--- src/rtl/alu_op_sequencer.sv ---
// Command-queue controller for the Select ALU: buffers {sel,a,b,chain} ops in a FIFO,
// issues them one at a time, captures each result and returns it over valid/ready.
module alu_op_sequencer #(
    parameter int unsigned DEPTH = 4,
    parameter int unsigned W     = 8,
    parameter int unsigned SELW  = 4,
    parameter int unsigned CNTW  = 8
) (
    input  logic            clk,
    input  logic            reset,
    input  logic            cmd_valid,
    output logic            cmd_ready,
    input  logic [SELW-1:0] cmd_sel,
    input  logic [W-1:0]    cmd_a,
    input  logic [W-1:0]    cmd_b,
    input  logic            cmd_chain,
    output logic [SELW-1:0] alu_sel,
    output logic [W-1:0]    alu_a,
    output logic [W-1:0]    alu_b,
    input  logic [W-1:0]    alu_x,
    output logic            res_valid,
    input  logic            res_ready,
    output logic [W-1:0]    res_data,
    output logic [SELW-1:0] res_sel,
    output logic            busy,
    output logic [CNTW-1:0] op_count
);

    localparam int unsigned AW = $clog2(DEPTH);
    localparam int unsigned PW = AW + 1;

    typedef enum logic [1:0] {
        IDLE  = 2'd0,
        ISSUE = 2'd1,
        HOLD  = 2'd2
    } state_e;

    state_e state_q, state_d;

    logic [SELW-1:0] sel_mem_q   [DEPTH];
    logic [W-1:0]    a_mem_q     [DEPTH];
    logic [W-1:0]    b_mem_q     [DEPTH];
    logic            chain_mem_q [DEPTH];

    logic [PW-1:0]   wr_ptr_q, wr_ptr_d;
    logic [PW-1:0]   rd_ptr_q, rd_ptr_d;

    logic [SELW-1:0] alu_sel_q, alu_sel_d;
    logic [W-1:0]    alu_a_q, alu_a_d;
    logic [W-1:0]    alu_b_q, alu_b_d;
    logic            res_valid_q, res_valid_d;
    logic [W-1:0]    res_data_q, res_data_d;
    logic [SELW-1:0] res_sel_q, res_sel_d;
    logic [W-1:0]    last_q, last_d;
    logic [CNTW-1:0] cnt_q, cnt_d;

    logic empty, full, push, pop;

    // Pointers carry one extra wrap bit so full and empty are distinguishable.
    assign empty = (wr_ptr_q == rd_ptr_q);
    assign full  = (wr_ptr_q[AW] != rd_ptr_q[AW]) &&
                   (wr_ptr_q[AW-1:0] == rd_ptr_q[AW-1:0]);
    assign push  = cmd_valid && !full;

    // Next-state, pop decision and datapath updates.
    always_comb begin
        state_d     = state_q;
        pop         = 1'b0;
        alu_sel_d   = alu_sel_q;
        alu_a_d     = alu_a_q;
        alu_b_d     = alu_b_q;
        res_valid_d = res_valid_q;
        res_data_d  = res_data_q;
        res_sel_d   = res_sel_q;
        last_d      = last_q;
        cnt_d       = cnt_q;

        case (state_q)
            IDLE: begin
                if (!empty) begin
                    pop     = 1'b1;
                    state_d = ISSUE;
                end
            end
            ISSUE: begin
                res_data_d  = alu_x;
                last_d      = alu_x;
                res_sel_d   = alu_sel_q;
                res_valid_d = 1'b1;
                state_d     = HOLD;
            end
            HOLD: begin
                if (res_ready) begin
                    res_valid_d = 1'b0;
                    cnt_d       = cnt_q + CNTW'(1);
                    if (!empty) begin
                        pop     = 1'b1;
                        state_d = ISSUE;
                    end else begin
                        state_d = IDLE;
                    end
                end
            end
            default: state_d = IDLE;
        endcase

        // last_q already holds the result being handed off when popping from HOLD.
        if (pop) begin
            alu_sel_d = sel_mem_q[rd_ptr_q[AW-1:0]];
            alu_a_d   = chain_mem_q[rd_ptr_q[AW-1:0]] ? last_q : a_mem_q[rd_ptr_q[AW-1:0]];
            alu_b_d   = b_mem_q[rd_ptr_q[AW-1:0]];
        end

        wr_ptr_d = wr_ptr_q + PW'(push);
        rd_ptr_d = rd_ptr_q + PW'(pop);
    end

    always_ff @(posedge clk or posedge reset) begin
        if (reset) begin
            state_q     <= IDLE;
            wr_ptr_q    <= '0;
            rd_ptr_q    <= '0;
            alu_sel_q   <= '0;
            alu_a_q     <= '0;
            alu_b_q     <= '0;
            res_valid_q <= 1'b0;
            res_data_q  <= '0;
            res_sel_q   <= '0;
            last_q      <= '0;
            cnt_q       <= '0;
        end else begin
            state_q     <= state_d;
            wr_ptr_q    <= wr_ptr_d;
            rd_ptr_q    <= rd_ptr_d;
            alu_sel_q   <= alu_sel_d;
            alu_a_q     <= alu_a_d;
            alu_b_q     <= alu_b_d;
            res_valid_q <= res_valid_d;
            res_data_q  <= res_data_d;
            res_sel_q   <= res_sel_d;
            last_q      <= last_d;
            cnt_q       <= cnt_d;
        end
    end

    // Storage needs no reset: entries are only read between push and pop.
    always_ff @(posedge clk) begin
        if (push) begin
            sel_mem_q[wr_ptr_q[AW-1:0]]   <= cmd_sel;
            a_mem_q[wr_ptr_q[AW-1:0]]     <= cmd_a;
            b_mem_q[wr_ptr_q[AW-1:0]]     <= cmd_b;
            chain_mem_q[wr_ptr_q[AW-1:0]] <= cmd_chain;
        end
    end

    assign cmd_ready = !full;
    assign busy      = (state_q != IDLE) || !empty;
    assign alu_sel   = alu_sel_q;
    assign alu_a     = alu_a_q;
    assign alu_b     = alu_b_q;
    assign res_valid = res_valid_q;
    assign res_data  = res_data_q;
    assign res_sel   = res_sel_q;
    assign op_count  = cnt_q;

endmodule
--- config.mk ---
export PLATFORM = asap7
export DESIGN_NAME = alu_op_sequencer
export DESIGN_NICKNAME = d
export VERILOG_FILES = /design/src/rtl/alu_op_sequencer.sv
export SDC_FILE = /design/constraint.sdc
export NUM_CORES = 1
export LEC_CHECK = 0
export ABC_AREA = 1
export BUFFER_PORTS_ARGS = -buffer_cell BUFx2_ASAP7_75t_R
export CORE_MARGIN = 1
export CORE_UTILIZATION = 30
export CORNER = WC
export CTS_CLUSTER_DIAMETER = 20
export DETAILED_ROUTE_END_ITERATION = 16
export PLACE_DENSITY_LB_ADDON = 0.2
export SLEW_MARGIN = 10
export SYNTH_ARGS = -nofsm -noshare
export SYNTH_HDL_FRONTEND = slang
export SYNTH_SLANG_ARGS = --single-unit
--- constraint.sdc ---
# times in ps, capacitances in fF
create_clock -name clk -period 560 [get_ports clk]
set_input_delay 56 -clock clk [delete_from_list [all_inputs] [get_ports clk]]
set_output_delay 56 -clock clk [all_outputs]
set_load 2 [all_outputs]
==> flow_metrics.py, run 1 <==
metrics = {
    "status": {
        "status": "complete, no violations",
    },
    "routing": {
        "routed_wl_um": 2190,
        "ant_nets": 0,
        "viasPerCell": 6.14,
        "vias": 6677,
        "drt_iter0_markers": 112,
        "drt-pass1-iter-count": 3,
        "drt_drc_violations_left": 0,
        "post_drt_wl_per_cell_um": 2.02,
    },
    "logic_synthesis": {
        "ys_warn_count": 1,
        "synth_async_sr_flop_share": 0.368,
        "yosysMostFrequentCell": "AO21x1_ASAP7_75t_R",
        "syn_area_per_cell_sq_um": 0.130,
        "netlist.top_cell.by_area": "DFFHQNx1_ASAP7_75t_R",
        "synth_area_sq_um": 101,
        "ys_top_cells_by_area": "DFFHQNx1_ASAP7_75t_R (24%), DFFASRHQNx1_ASAP7_75t_R (18%), AO21x1_ASAP7_75t_R (11%)",
        "synth.distinct_cells": 28,
        "post_synth_most_frequent_cells": "AO21x1_ASAP7_75t_R (126), INVx1_ASAP7_75t_R (119), NAND2x1_ASAP7_75t_R (113)",
        "netlist.area_leader.share": 0.242,
        "synth_cells": 776,
        "synth.ff_latch_count": 133,
        "synth_seq_area_share": 0.426,
        "dominantRegCellSynth": "DFFHQNx1_ASAP7_75t_R",
    },
    "floorplan": {
        "starting_density": 0.306,
        "ios": 76,
        "core_sq_um": 331,
        "row_count": 67,
        "design.die.area_sq_um": 415,
        "die_height_um": 20.4,
        "die-width_um": 20.4,
    },
    "worst_setup_path": {
        "regToRegSetupSlack_ps": 88,
        "path_class": "reg2out",
        "crit_required_ps": 504,
        "worst_setup_path_start_kind": "register",
        "critPathArrivalTime_ps": 441,
        "worst_setup_path_end_kind": "primary output",
        "crit_fanout": 24,
    },
    "hold_path": {
        "hold_path.class": "in2async",
    },
    "placed_design": {
        "final_wtd_congestion": 0.544,
        "place.port_buffers": 75,
        "dp_hpwl_um": 1500,
    },
    "sta": {
        "setup_tns_ps": 0,
        "fmax_ghz": 2.01,
        "final-setup-viol-count": 0,
        "whs_ps": 3.65,
        "timing.max_slew.rel_slack": 0.428,
        "finalCritPeriodShare": 0.887,
        "grt_setup_unrepaired": "false",
        "fin_worst_skew_ps": 8.08,
        "worst-slew-pin-transition_ps": 183,
        "final-hold-violation-count": 0,
        "final_period_minus_worst_setup_slack_ps": 497,
        "slew_viol_final": 0,
    },
    "cells_and_area": {
        "nFillCells": 1618,
        "drive_gt1_frac": 0.234,
        "area_delta_synth_final_pct": 18.6,
        "antennaDiodeCount": 0,
        "finish.net_count": 974,
    },
    "global_route": {
        "number_of_global_route_vias_before_repair": 6384,
        "grt_remaining_overflow": 0,
        "grt.total_usage": 0.0667,
        "grt_start_max_net_pins": 37,
        "grt_pass1_wl_um": 3420,
    },
    "clocking": {
        "clk_root_buffer_cell": "BUFx4_ASAP7_75t_R",
        "cts_setup_buffers": 0,
        "insertion_delay_ps": 124,
        "cts_sinks": 133,
        "numCtsBuffers": 17,
        "tritoncts": "built",
        "worst_setup_hold_path_clk_slew_ps": 22,
        "cts_max_path_buffers": 2,
        "cts-htree-levels": 4,
    },
    "power": {
        "leakage_nw": 1140,
        "vdd.ir_drop.worst_mv": 3.27,
        "power.density_nw_per_um2": 12500,
    },
    "flow_run": {
        "max-cap-violations": 0,
    },
}
[flip-flops by register name, indices dropped and copies added (netlist names), 4 cells and up]
register	count
chain_mem_q	4
alu_b	8
op_count	8
res_sel	4
alu_sel	4
last_q	8
a_mem_q	32
sel_mem_q	16
alu_a	8
b_mem_q	32
[cells in the final DEF (no fill, tap or decap), types with 8 or more instances in the layout]
cell type,synthesis,final
AND2x2_ASAP7_75t_R,17,17
AND3x1_ASAP7_75t_R,14,14
AO21x1_ASAP7_75t_R,126,126
AOI21x1_ASAP7_75t_R,16,16
BUFx10_ASAP7_75t_R,0,17
BUFx2_ASAP7_75t_R,34,137
BUFx3_ASAP7_75t_R,11,8
DFFASRHQNx1_ASAP7_75t_R,49,49
DFFHQNx1_ASAP7_75t_R,84,84
INVx1_ASAP7_75t_R,119,116
NAND2x1_ASAP7_75t_R,113,113
NAND3x1_ASAP7_75t_R,44,44
NOR2x1_ASAP7_75t_R,28,28
OAI21x1_ASAP7_75t_R,30,30
OAI22x1_ASAP7_75t_R,15,15
OR3x1_ASAP7_75t_R,42,42
TIEHIx1_ASAP7_75t_R,1,49
XOR2x2_ASAP7_75t_R,15,15
[area by class of cell]
cell class | count | area, sq um | area share
Inverter | 119 | 5.26 | 0.0439
Multi-Input combinational cell | 470 | 48.4 | 0.403
Tie cell | 49 | 2.14 | 0.0179
Timing Repair Buffer | 151 | 11.4 | 0.0954
Clock buffer | 23 | 5.12 | 0.0426
Tap cell | 134 | 3.91 | 0.0326
Sequential cell | 133 | 43.1 | 0.359
Clock inverter | 8 | 0.685 | 0.00571
[worst max-delay path: stages (launching register included)]
cell	delay, ps
DFFASRHQNx1_ASAP7_75t_R	91
BUFx5_ASAP7_75t_R	66
XNOR2x1_ASAP7_75t_R	44
NAND2x1_ASAP7_75t_R	24
OR4x1_ASAP7_75t_R	54
BUFx2_ASAP7_75t_R	37
[repair_timing]
action | 4_1_cts | 5_1_grt
endpoints found under the hold margin | 117 | 10
hold buffers | 40 | 7
resized for setup | 0 | 0
[final timing paths]
check,startpoint,endpoint,cells past startpoint
min in group clk,cmd_b[7],b_mem_q[1][7],4
worst max register to register,wr_ptr_q[1],wr_ptr_q[0],5
worst max-delay path,rd_ptr_q[1],busy,5
max in group asynchronous,reset,state_q[1],4
worst min-delay path,reset,alu_b[4],3
worst min register to register,alu_a[3],alu_a[3],1
[where the power goes]
group | switching (W) | total (W) | internal [W] | leakage [nW]
Clock | 0.0000934 | 0.000250 | 0.000157 | 118
Sequential | 0.0000684 | 0.000488 | 0.000419 | 371
Combinational | 0.000438 | 0.000767 | 0.000328 | 650
Total | 0.000600 | 0.00150 | 0.000904 | 1140
[per-stage QoR]
stage	utilization	setup slack (ps)	cell area (sq um)	power [W]	cells
5_1_grt	0.362	37.8	120	0.00157	1087
3_5_place_dp	0.334	95.8	111	0.00126	1009
3_3_place_gp	0.334	98.6	111	0.00126	1009
6_report	0.362	63.3	120	0.00150	1087
4_1_cts	0.361	55.0	119	0.00152	1080
2_1_floorplan	-	160	103	0.00115	824
[kinds of logic (layout without fill, tap and decap cells)]
group | Yosys count | count (layout) | share of synthesized area
xor gates and xnor gates | 18 | 18 | 0.0288
and+or+nand+nor | 264 | 264 | 0.265
other | 1 | 49 | 0.000432
buffers and inverters | 172 | 301 | 0.0960
DFF | 133 | 133 | 0.426
AOI/OAI and AO/OA | 188 | 188 | 0.185
[metal layers]
metal	share of wire	wire, um	track usage	vias to the layer above
M1	-	-	-	2749
M2	0.46	999	0.165	3622
M3	0.46	1020	0.126	263
M4	0.058	128	0.0180	43
M5	0.022	49	0.0178	0
M6	0	0	0	0
M7	0	0	0	-
No activity file was read; power rests on OpenSTA's default activity.
==> run 2: changes to the inputs <==
--- a/config.mk
+++ b/config.mk
@@ -7,6 +7,7 @@
 export LEC_CHECK = 0
 export ABC_AREA = 1
 export BUFFER_PORTS_ARGS = -buffer_cell BUFx2_ASAP7_75t_R
+export CAP_MARGIN = 40
 export CORE_MARGIN = 1
 export CORE_UTILIZATION = 30
 export CORNER = WC
==> constraint.sdc (replaced) <==
# times in ps, capacitances in fF
create_clock -name clk -period 630 [get_ports clk]
set_input_delay 63 -clock clk [delete_from_list [all_inputs] [get_ports clk]]
set_output_delay 63 -clock clk [all_outputs]
set_load 2 [all_outputs]
==> flow_metrics.py, run 2 (same netlist as run 1, synthesis figures left out) <==
metrics = {
    "routing": {
        "drt-pass1-iter-count": 4,
        "ant_nets": 0,
        "m3_length_um": 1020,
        "post_drt_wl_per_cell_um": 2.06,
        "drt_iter0_markers": 83,
        "drt-m2-wl_um": 1020,
        "vias": 6759,
        "topRoutingLayerUsed": "M5",
        "drt_drc_violations_left": 0,
        "routed_wl_um": 2210,
        "wl_m4_um": 131,
        "viasPerCell": 6.30,
    },
    "sta": {
        "fin_worst_skew_ps": 9.70,
        "worst-slew-pin-transition_ps": 246,
        "timing.max_slew.rel_slack": 0.230,
        "final-hold-violation-count": 0,
        "grt_setup_unrepaired": "false",
        "final_period_minus_worst_setup_slack_ps": 519,
        "slew_viol_final": 0,
        "final-setup-viol-count": 0,
        "setup_tns_ps": 0,
        "fmax_ghz": 1.93,
        "finalCritPeriodShare": 0.823,
        "whs_ps": 6.01,
    },
    "worst_setup_path": {
        "ff2ff_path_depth": 6,
        "crit_fanout": 9,
        "crit_required_ps": 720,
        "regToRegSetupSlack_ps": 111,
        "critical_path.reg2reg.startpoint": "rd_ptr_q[1]",
        "path_class": "reg2reg",
        "endpoint_of_the_lowest_slack_register_to_register_path": "alu_b[5]",
        "worst_setup_path_start_kind": "register",
        "critPathArrivalTime_ps": 609,
        "worst_setup_path_end_kind": "register",
    },
    "floorplan": {
        "core_sq_um": 331,
        "design.die.area_sq_um": 415,
        "die-width_um": 20.4,
        "starting_density": 0.306,
        "row_count": 67,
        "ios": 76,
        "die_height_um": 20.4,
    },
    "clocking": {
        "cts_max_path_buffers": 2,
        "tritoncts": "built",
        "clk_root_buffer_cell": "BUFx4_ASAP7_75t_R",
        "worst_setup_hold_path_clk_slew_ps": 22,
        "insertion_delay_ps": 126,
        "cts_setup_buffers": 0,
        "cts-htree-levels": 4,
        "cts_sinks": 133,
        "numCtsBuffers": 17,
    },
    "global_route": {
        "number_of_global_route_vias_before_repair": 6311,
        "grt_remaining_overflow": 0,
        "grt_pass1_wl_um": 3420,
        "grt.total_usage": 0.0669,
        "grt_start_max_net_pins": 43,
    },
    "cells_and_area": {
        "final_cells": 1073,
        "antennaDiodeCount": 0,
        "drive_gt1_frac": 0.223,
        "most-common-layout-cells": "BUFx2_ASAP7_75t_R (127), AO21x1_ASAP7_75t_R (126), INVx1_ASAP7_75t_R (116)",
        "final_common_cell": "BUFx2_ASAP7_75t_R",
        "nFillCells": 1665,
        "postLayoutCoreUtil": 0.360,
        "multi_input_area_sq_um": 48.4,
        "seq_area_sq_um": 43.1,
        "finish.net_count": 960,
        "area_delta_synth_final_pct": 18.0,
    },
    "hold_path": {
        "hold_path.startpoint": "res_ready",
        "hold_path.class": "in2reg",
        "hold_end": "state_q[1]",
        "holdPathStages": 4,
    },
    "status": {
        "status": "complete, no violations",
    },
    "placed_design": {
        "place.port_buffers": 75,
        "final_wtd_congestion": 0.539,
        "dp_hpwl_um": 1490,
        "place_inst": 1003,
    },
    "power": {
        "leakage_nw": 1140,
        "power.density_nw_per_um2": 11300,
        "power.total_w": 0.00135,
        "vdd.ir_drop.worst_mv": 3.13,
    },
    "flow_run": {
        "max-cap-violations": 0,
    },
}
run 2: changes by cell type in the layout (fill, tap and decap cells not counted), sizes merged:
cell and delta:
BUF -14
run 2: worst max-delay path by stage:
stage / from / to / slack, ps / cells past startpoint
finish: rd_ptr_q[1] / alu_b[5] / 111 / 6
global route: rd_ptr_q[1] / alu_b[6] / 88 / 6
CTS: rd_ptr_q[1] / alu_sel[2] / 103 / 6
detailed placement: rd_ptr_q[1] / alu_b[1] / 106 / 6
global placement: rd_ptr_q[1] / alu_sel[2] / 117 / 6
floorplan: rd_ptr_q[0] / alu_a[1] / 230 / 7
run 2: layout make-up:
| type | count | area share |
|---|---|---|
| multi-input combinational | 470 | 0.405 |
| sequential | 133 | 0.361 |
| timing repair buffer | 137 | 0.0867 |
| clock buffer | 23 | 0.0471 |
| inverter | 119 | 0.0441 |
| tap | 134 | 0.0327 |
| tie | 49 | 0.0180 |
| clock inverter | 8 | 0.00537 |
run 2: worst max-delay path, cell delays in order (launching register included):
cell and delay [ps]:
DFFASRHQNx1_ASAP7_75t_R 137, XOR2x2_ASAP7_75t_R 76, NOR2x2_ASAP7_75t_R 22, AOI21x1_ASAP7_75t_R 65, INVx1_ASAP7_75t_R 88, BUFx2_ASAP7_75t_R 72
AOI21x1_ASAP7_75t_R 23
run 2: layer usage:
| metal | vias up | GRT usage |
|---|---|---|
| M6 | 0 | 0 |
| M3 | 251 | 0.126 |
| M5 | 0 | 0.0167 |
| M7 | - | 0 |
| M4 | 49 | 0.0183 |
| M2 | 3739 | 0.165 |
| M1 | 2720 | - |
run 2: where the power goes:
group | switching (W) | internal, W
Sequential | 0.0000654 | 0.000372
Combinational | 0.000386 | 0.000288
Clock | 0.0000833 | 0.000155
Total | 0.000534 | 0.000816
run 2: timing repair:
item                                   4_1_cts  5_1_grt
resized for setup                            0        0
endpoints found under the hold margin      118        0
hold buffers                                39        0
run 2: metrics by stage:
stage | setup slack, ps | cell area [sq um]
floorplan | 230 | 103
global placement | 117 | 110
detailed placement | 106 | 110
CTS | 103 | 119
global route | 87.7 | 119
finish | 111 | 119
==> run 3: changes to the inputs <==
--- a/config.mk
+++ b/config.mk
@@ -5,7 +5,7 @@
 export SDC_FILE = /design/constraint.sdc
 export NUM_CORES = 1
 export LEC_CHECK = 0
-export ABC_AREA = 1
+export ABC_AREA = 0
 export BUFFER_PORTS_ARGS = -buffer_cell BUFx2_ASAP7_75t_R
 export CAP_MARGIN = 40
 export CORE_MARGIN = 1
==> constraint.sdc (replaced) <==
# times in ps, capacitances in fF
create_clock -name clk -period 510 [get_ports clk]
set_input_delay 51 -clock clk [delete_from_list [all_inputs] [get_ports clk]]
set_output_delay 51 -clock clk [all_outputs]
set_load 2 [all_outputs]
==> flow_metrics.py, run 3 <==
metrics = {
    "floorplan": {
        "row_count": 65,
        "design.die.area_sq_um": 387,
        "die-width_um": 19.7,
        "die_height_um": 19.7,
        "core_sq_um": 310,
        "starting_density": 0.303,
        "ios": 76,
    },
    "logic_synthesis": {
        "synth_async_sr_flop_share": 0.368,
        "syn_area_per_cell_sq_um": 0.138,
        "netlist.top_cell.by_area": "DFFHQNx1_ASAP7_75t_R",
        "ys_top_cells_by_area": "DFFHQNx1_ASAP7_75t_R (26%), DFFASRHQNx1_ASAP7_75t_R (20%), NAND2x1_ASAP7_75t_R (8.2%)",
        "yosysMostFrequentCell": "INVx1_ASAP7_75t_R",
        "dominantRegCellSynth": "DFFHQNx1_ASAP7_75t_R",
        "synth_cells": 680,
        "synth.ff_latch_count": 133,
        "ys_warn_count": 1,
        "netlist.area_leader.share": 0.261,
        "synth.distinct_cells": 28,
        "post_synth_most_frequent_cells": "INVx1_ASAP7_75t_R (113), NAND2x1_ASAP7_75t_R (88), DFFHQNx1_ASAP7_75t_R (84)",
        "synth_area_sq_um": 93.8,
        "synth_seq_area_share": 0.459,
    },
    "worst_setup_path": {
        "crit_required_ps": 624,
        "path_class": "reg2reg",
        "worst_setup_path_start_kind": "register",
        "critPathArrivalTime_ps": 605,
        "worst_setup_path_end_kind": "register",
        "ff2ff_path_depth": 6,
        "critical_path.reg2reg.startpoint": "rd_ptr_q[0]",
        "crit_fanout": 16,
        "endpoint_of_the_lowest_slack_register_to_register_path": "alu_a[2]",
        "regToRegSetupSlack_ps": 19,
    },
    "sta": {
        "fmax_ghz": 2.04,
        "grt_setup_unrepaired": "false",
        "timing.max_slew.rel_slack": 0.311,
        "worst-slew-pin-transition_ps": 221,
        "final-hold-violation-count": 0,
        "finalCritPeriodShare": 0.964,
        "slew_viol_final": 0,
        "final_period_minus_worst_setup_slack_ps": 491,
        "final-setup-viol-count": 0,
        "setup_tns_ps": 0,
        "fin_worst_skew_ps": 8.93,
    },
    "clocking": {
        "numCtsBuffers": 17,
        "cts-htree-levels": 4,
        "tritoncts": "built",
        "insertion_delay_ps": 126,
        "cts_max_path_buffers": 2,
        "cts_sinks": 133,
        "worst_setup_hold_path_clk_slew_ps": 23,
        "clk_root_buffer_cell": "BUFx4_ASAP7_75t_R",
    },
    "global_route": {
        "grt_start_max_net_pins": 53,
        "number_of_global_route_vias_before_repair": 5997,
        "grt_remaining_overflow": 0,
        "grt.total_usage": 0.0669,
        "grt_pass1_wl_um": 3220,
    },
    "power": {
        "power.net_switching_w": 0.000577,
        "seq_power_share": 0.341,
        "leakage_nw": 1140,
        "internal_power_w": 0.00101,
        "power.density_nw_per_um2": 13900,
        "switching_share": 0.363,
        "comb_power_share": 0.484,
        "vdd.ir_drop.worst_mv": 4.08,
        "clk_network_pwr_share": 0.176,
    },
    "routing": {
        "ant_nets": 0,
        "drt_iter0_markers": 128,
        "drt-pass1-iter-count": 2,
        "drt-m2-wl_um": 932,
        "drt_drc_violations_left": 0,
        "vias": 6543,
        "routed_wl_um": 2100,
        "wl_m4_um": 125,
        "m3_length_um": 986,
        "post_drt_wl_per_cell_um": 2.07,
        "viasPerCell": 6.47,
    },
    "status": {
        "status": "complete, no violations",
    },
    "cells_and_area": {
        "nFillCells": 1573,
        "multi_input_area_sq_um": 40.5,
        "seq_area_sq_um": 43.1,
        "postLayoutCoreUtil": 0.368,
        "finish.net_count": 902,
        "final_common_cell": "BUFx2_ASAP7_75t_R",
        "final_cells": 1012,
        "most-common-layout-cells": "BUFx2_ASAP7_75t_R (161), INVx1_ASAP7_75t_R (111), NAND2x1_ASAP7_75t_R (88)",
        "antennaDiodeCount": 0,
        "area_delta_synth_final_pct": 21.5,
        "drive_gt1_frac": 0.357,
        "fin_area_sq_um": 114,
    },
    "placed_design": {
        "final_wtd_congestion": 0.531,
        "postPlaceCellArea_sq_um": 102,
        "place_inst": 904,
        "dp_hpwl_um": 1400,
        "place.port_buffers": 75,
    },
    "hold_path": {
        "hold_path.class": "in2async",
    },
    "flow_run": {
        "max-cap-violations": 0,
    },
}
==> run 3: final cells by class <==
class                      instances  share of cell area
tap                              130              0.0333
clock buffer                      22              0.0435
timing repair buffer             176               0.118
sequential                       133               0.378
clock inverter                    10              0.0102
multi-input combinational        379               0.355
inverter                         113              0.0436
tie                               49              0.0188
==> run 3: kinds of logic (layout without fill, tap and decap cells) <==
| group | count (synthesis) | after routing | share of synthesized area |
|---|---|---|---|
| simple gates | 178 | 178 | 0.169 |
| xor+xnor | 17 | 17 | 0.0292 |
| buf+inv | 167 | 321 | 0.109 |
| flops | 133 | 133 | 0.459 |
| compound gates | 184 | 184 | 0.233 |
| other cells | 1 | 49 | 0.000466 |
==> run 3: repair_timing <==
item,4_1_cts,5_1_grt
hold endpoints to repair,122,11
resized for setup,4,2
setup buffers,3,4
gates cloned,1,0
hold buffers,61,7
setup endpoints to repair,1,1
==> run 3: worst max path at each step <==
stage | start | to | slack (ps) | cells past startpoint
3_3_place_gp | rd_ptr_q[0] | alu_a[4] | 52 | 5
5_1_grt | wr_ptr_q[0] | busy | 1 | 6
4_1_cts | wr_ptr_q[0] | busy | 6 | 6
2_1_floorplan | rd_ptr_q[0] | wr_ptr_q[1] | 119 | 5
6_report | rd_ptr_q[0] | alu_a[2] | 19 | 6
3_5_place_dp | rd_ptr_q[0] | alu_a[4] | 43 | 5
==> run 3: through the flow <==
| step | setup WS (ps) | hold slack [ps] | power (W) |
|---|---|---|---|
| 2_1_floorplan | 119 | 61.3 | 0.00120 |
| 3_3_place_gp | 51.6 | 76.6 | 0.00130 |
| 3_5_place_dp | 43.4 | 77.0 | 0.00130 |
| 4_1_cts | 6.02 | 2.76 | 0.00159 |
| 5_1_grt | 1.02 | 0.149 | 0.00165 |
| 6_report | 18.6 | 3.28 | 0.00159 |
==> run 3: power by group through the flow <==
stage	registers [W]	clock network (W)	logic [W]
after global placement	0.000548	0	0.000749
after CTS	0.000541	0.000282	0.000767
after floorplan	0.000539	0	0.000660
after global routing	0.000548	0.000291	0.000812
final	0.000541	0.000279	0.000768
after detailed placement	0.000548	0	0.000753
==> run 3: routing by layer <==
metal | part of all wire | track usage | up-vias
M2 | 0.44 | 0.160 | 3639
M5 | 0.025 | 0.0191 | 0
M1 | - | - | 2578
M3 | 0.47 | 0.129 | 273
M7 | 0 | 0 | -
M4 | 0.060 | 0.0184 | 53
M6 | 0 | 0 | 0
==> run 3: critical path: stages (launching register included) <==
cell,delay (ps)
DFFASRHQNx1_ASAP7_75t_R,93
BUFx6f_ASAP7_75t_R,33
BUFx2_ASAP7_75t_R,44
INVx1_ASAP7_75t_R,65
OA211x2_ASAP7_75t_R,131
OR4x1_ASAP7_75t_R,76
AO31x2_ASAP7_75t_R,32
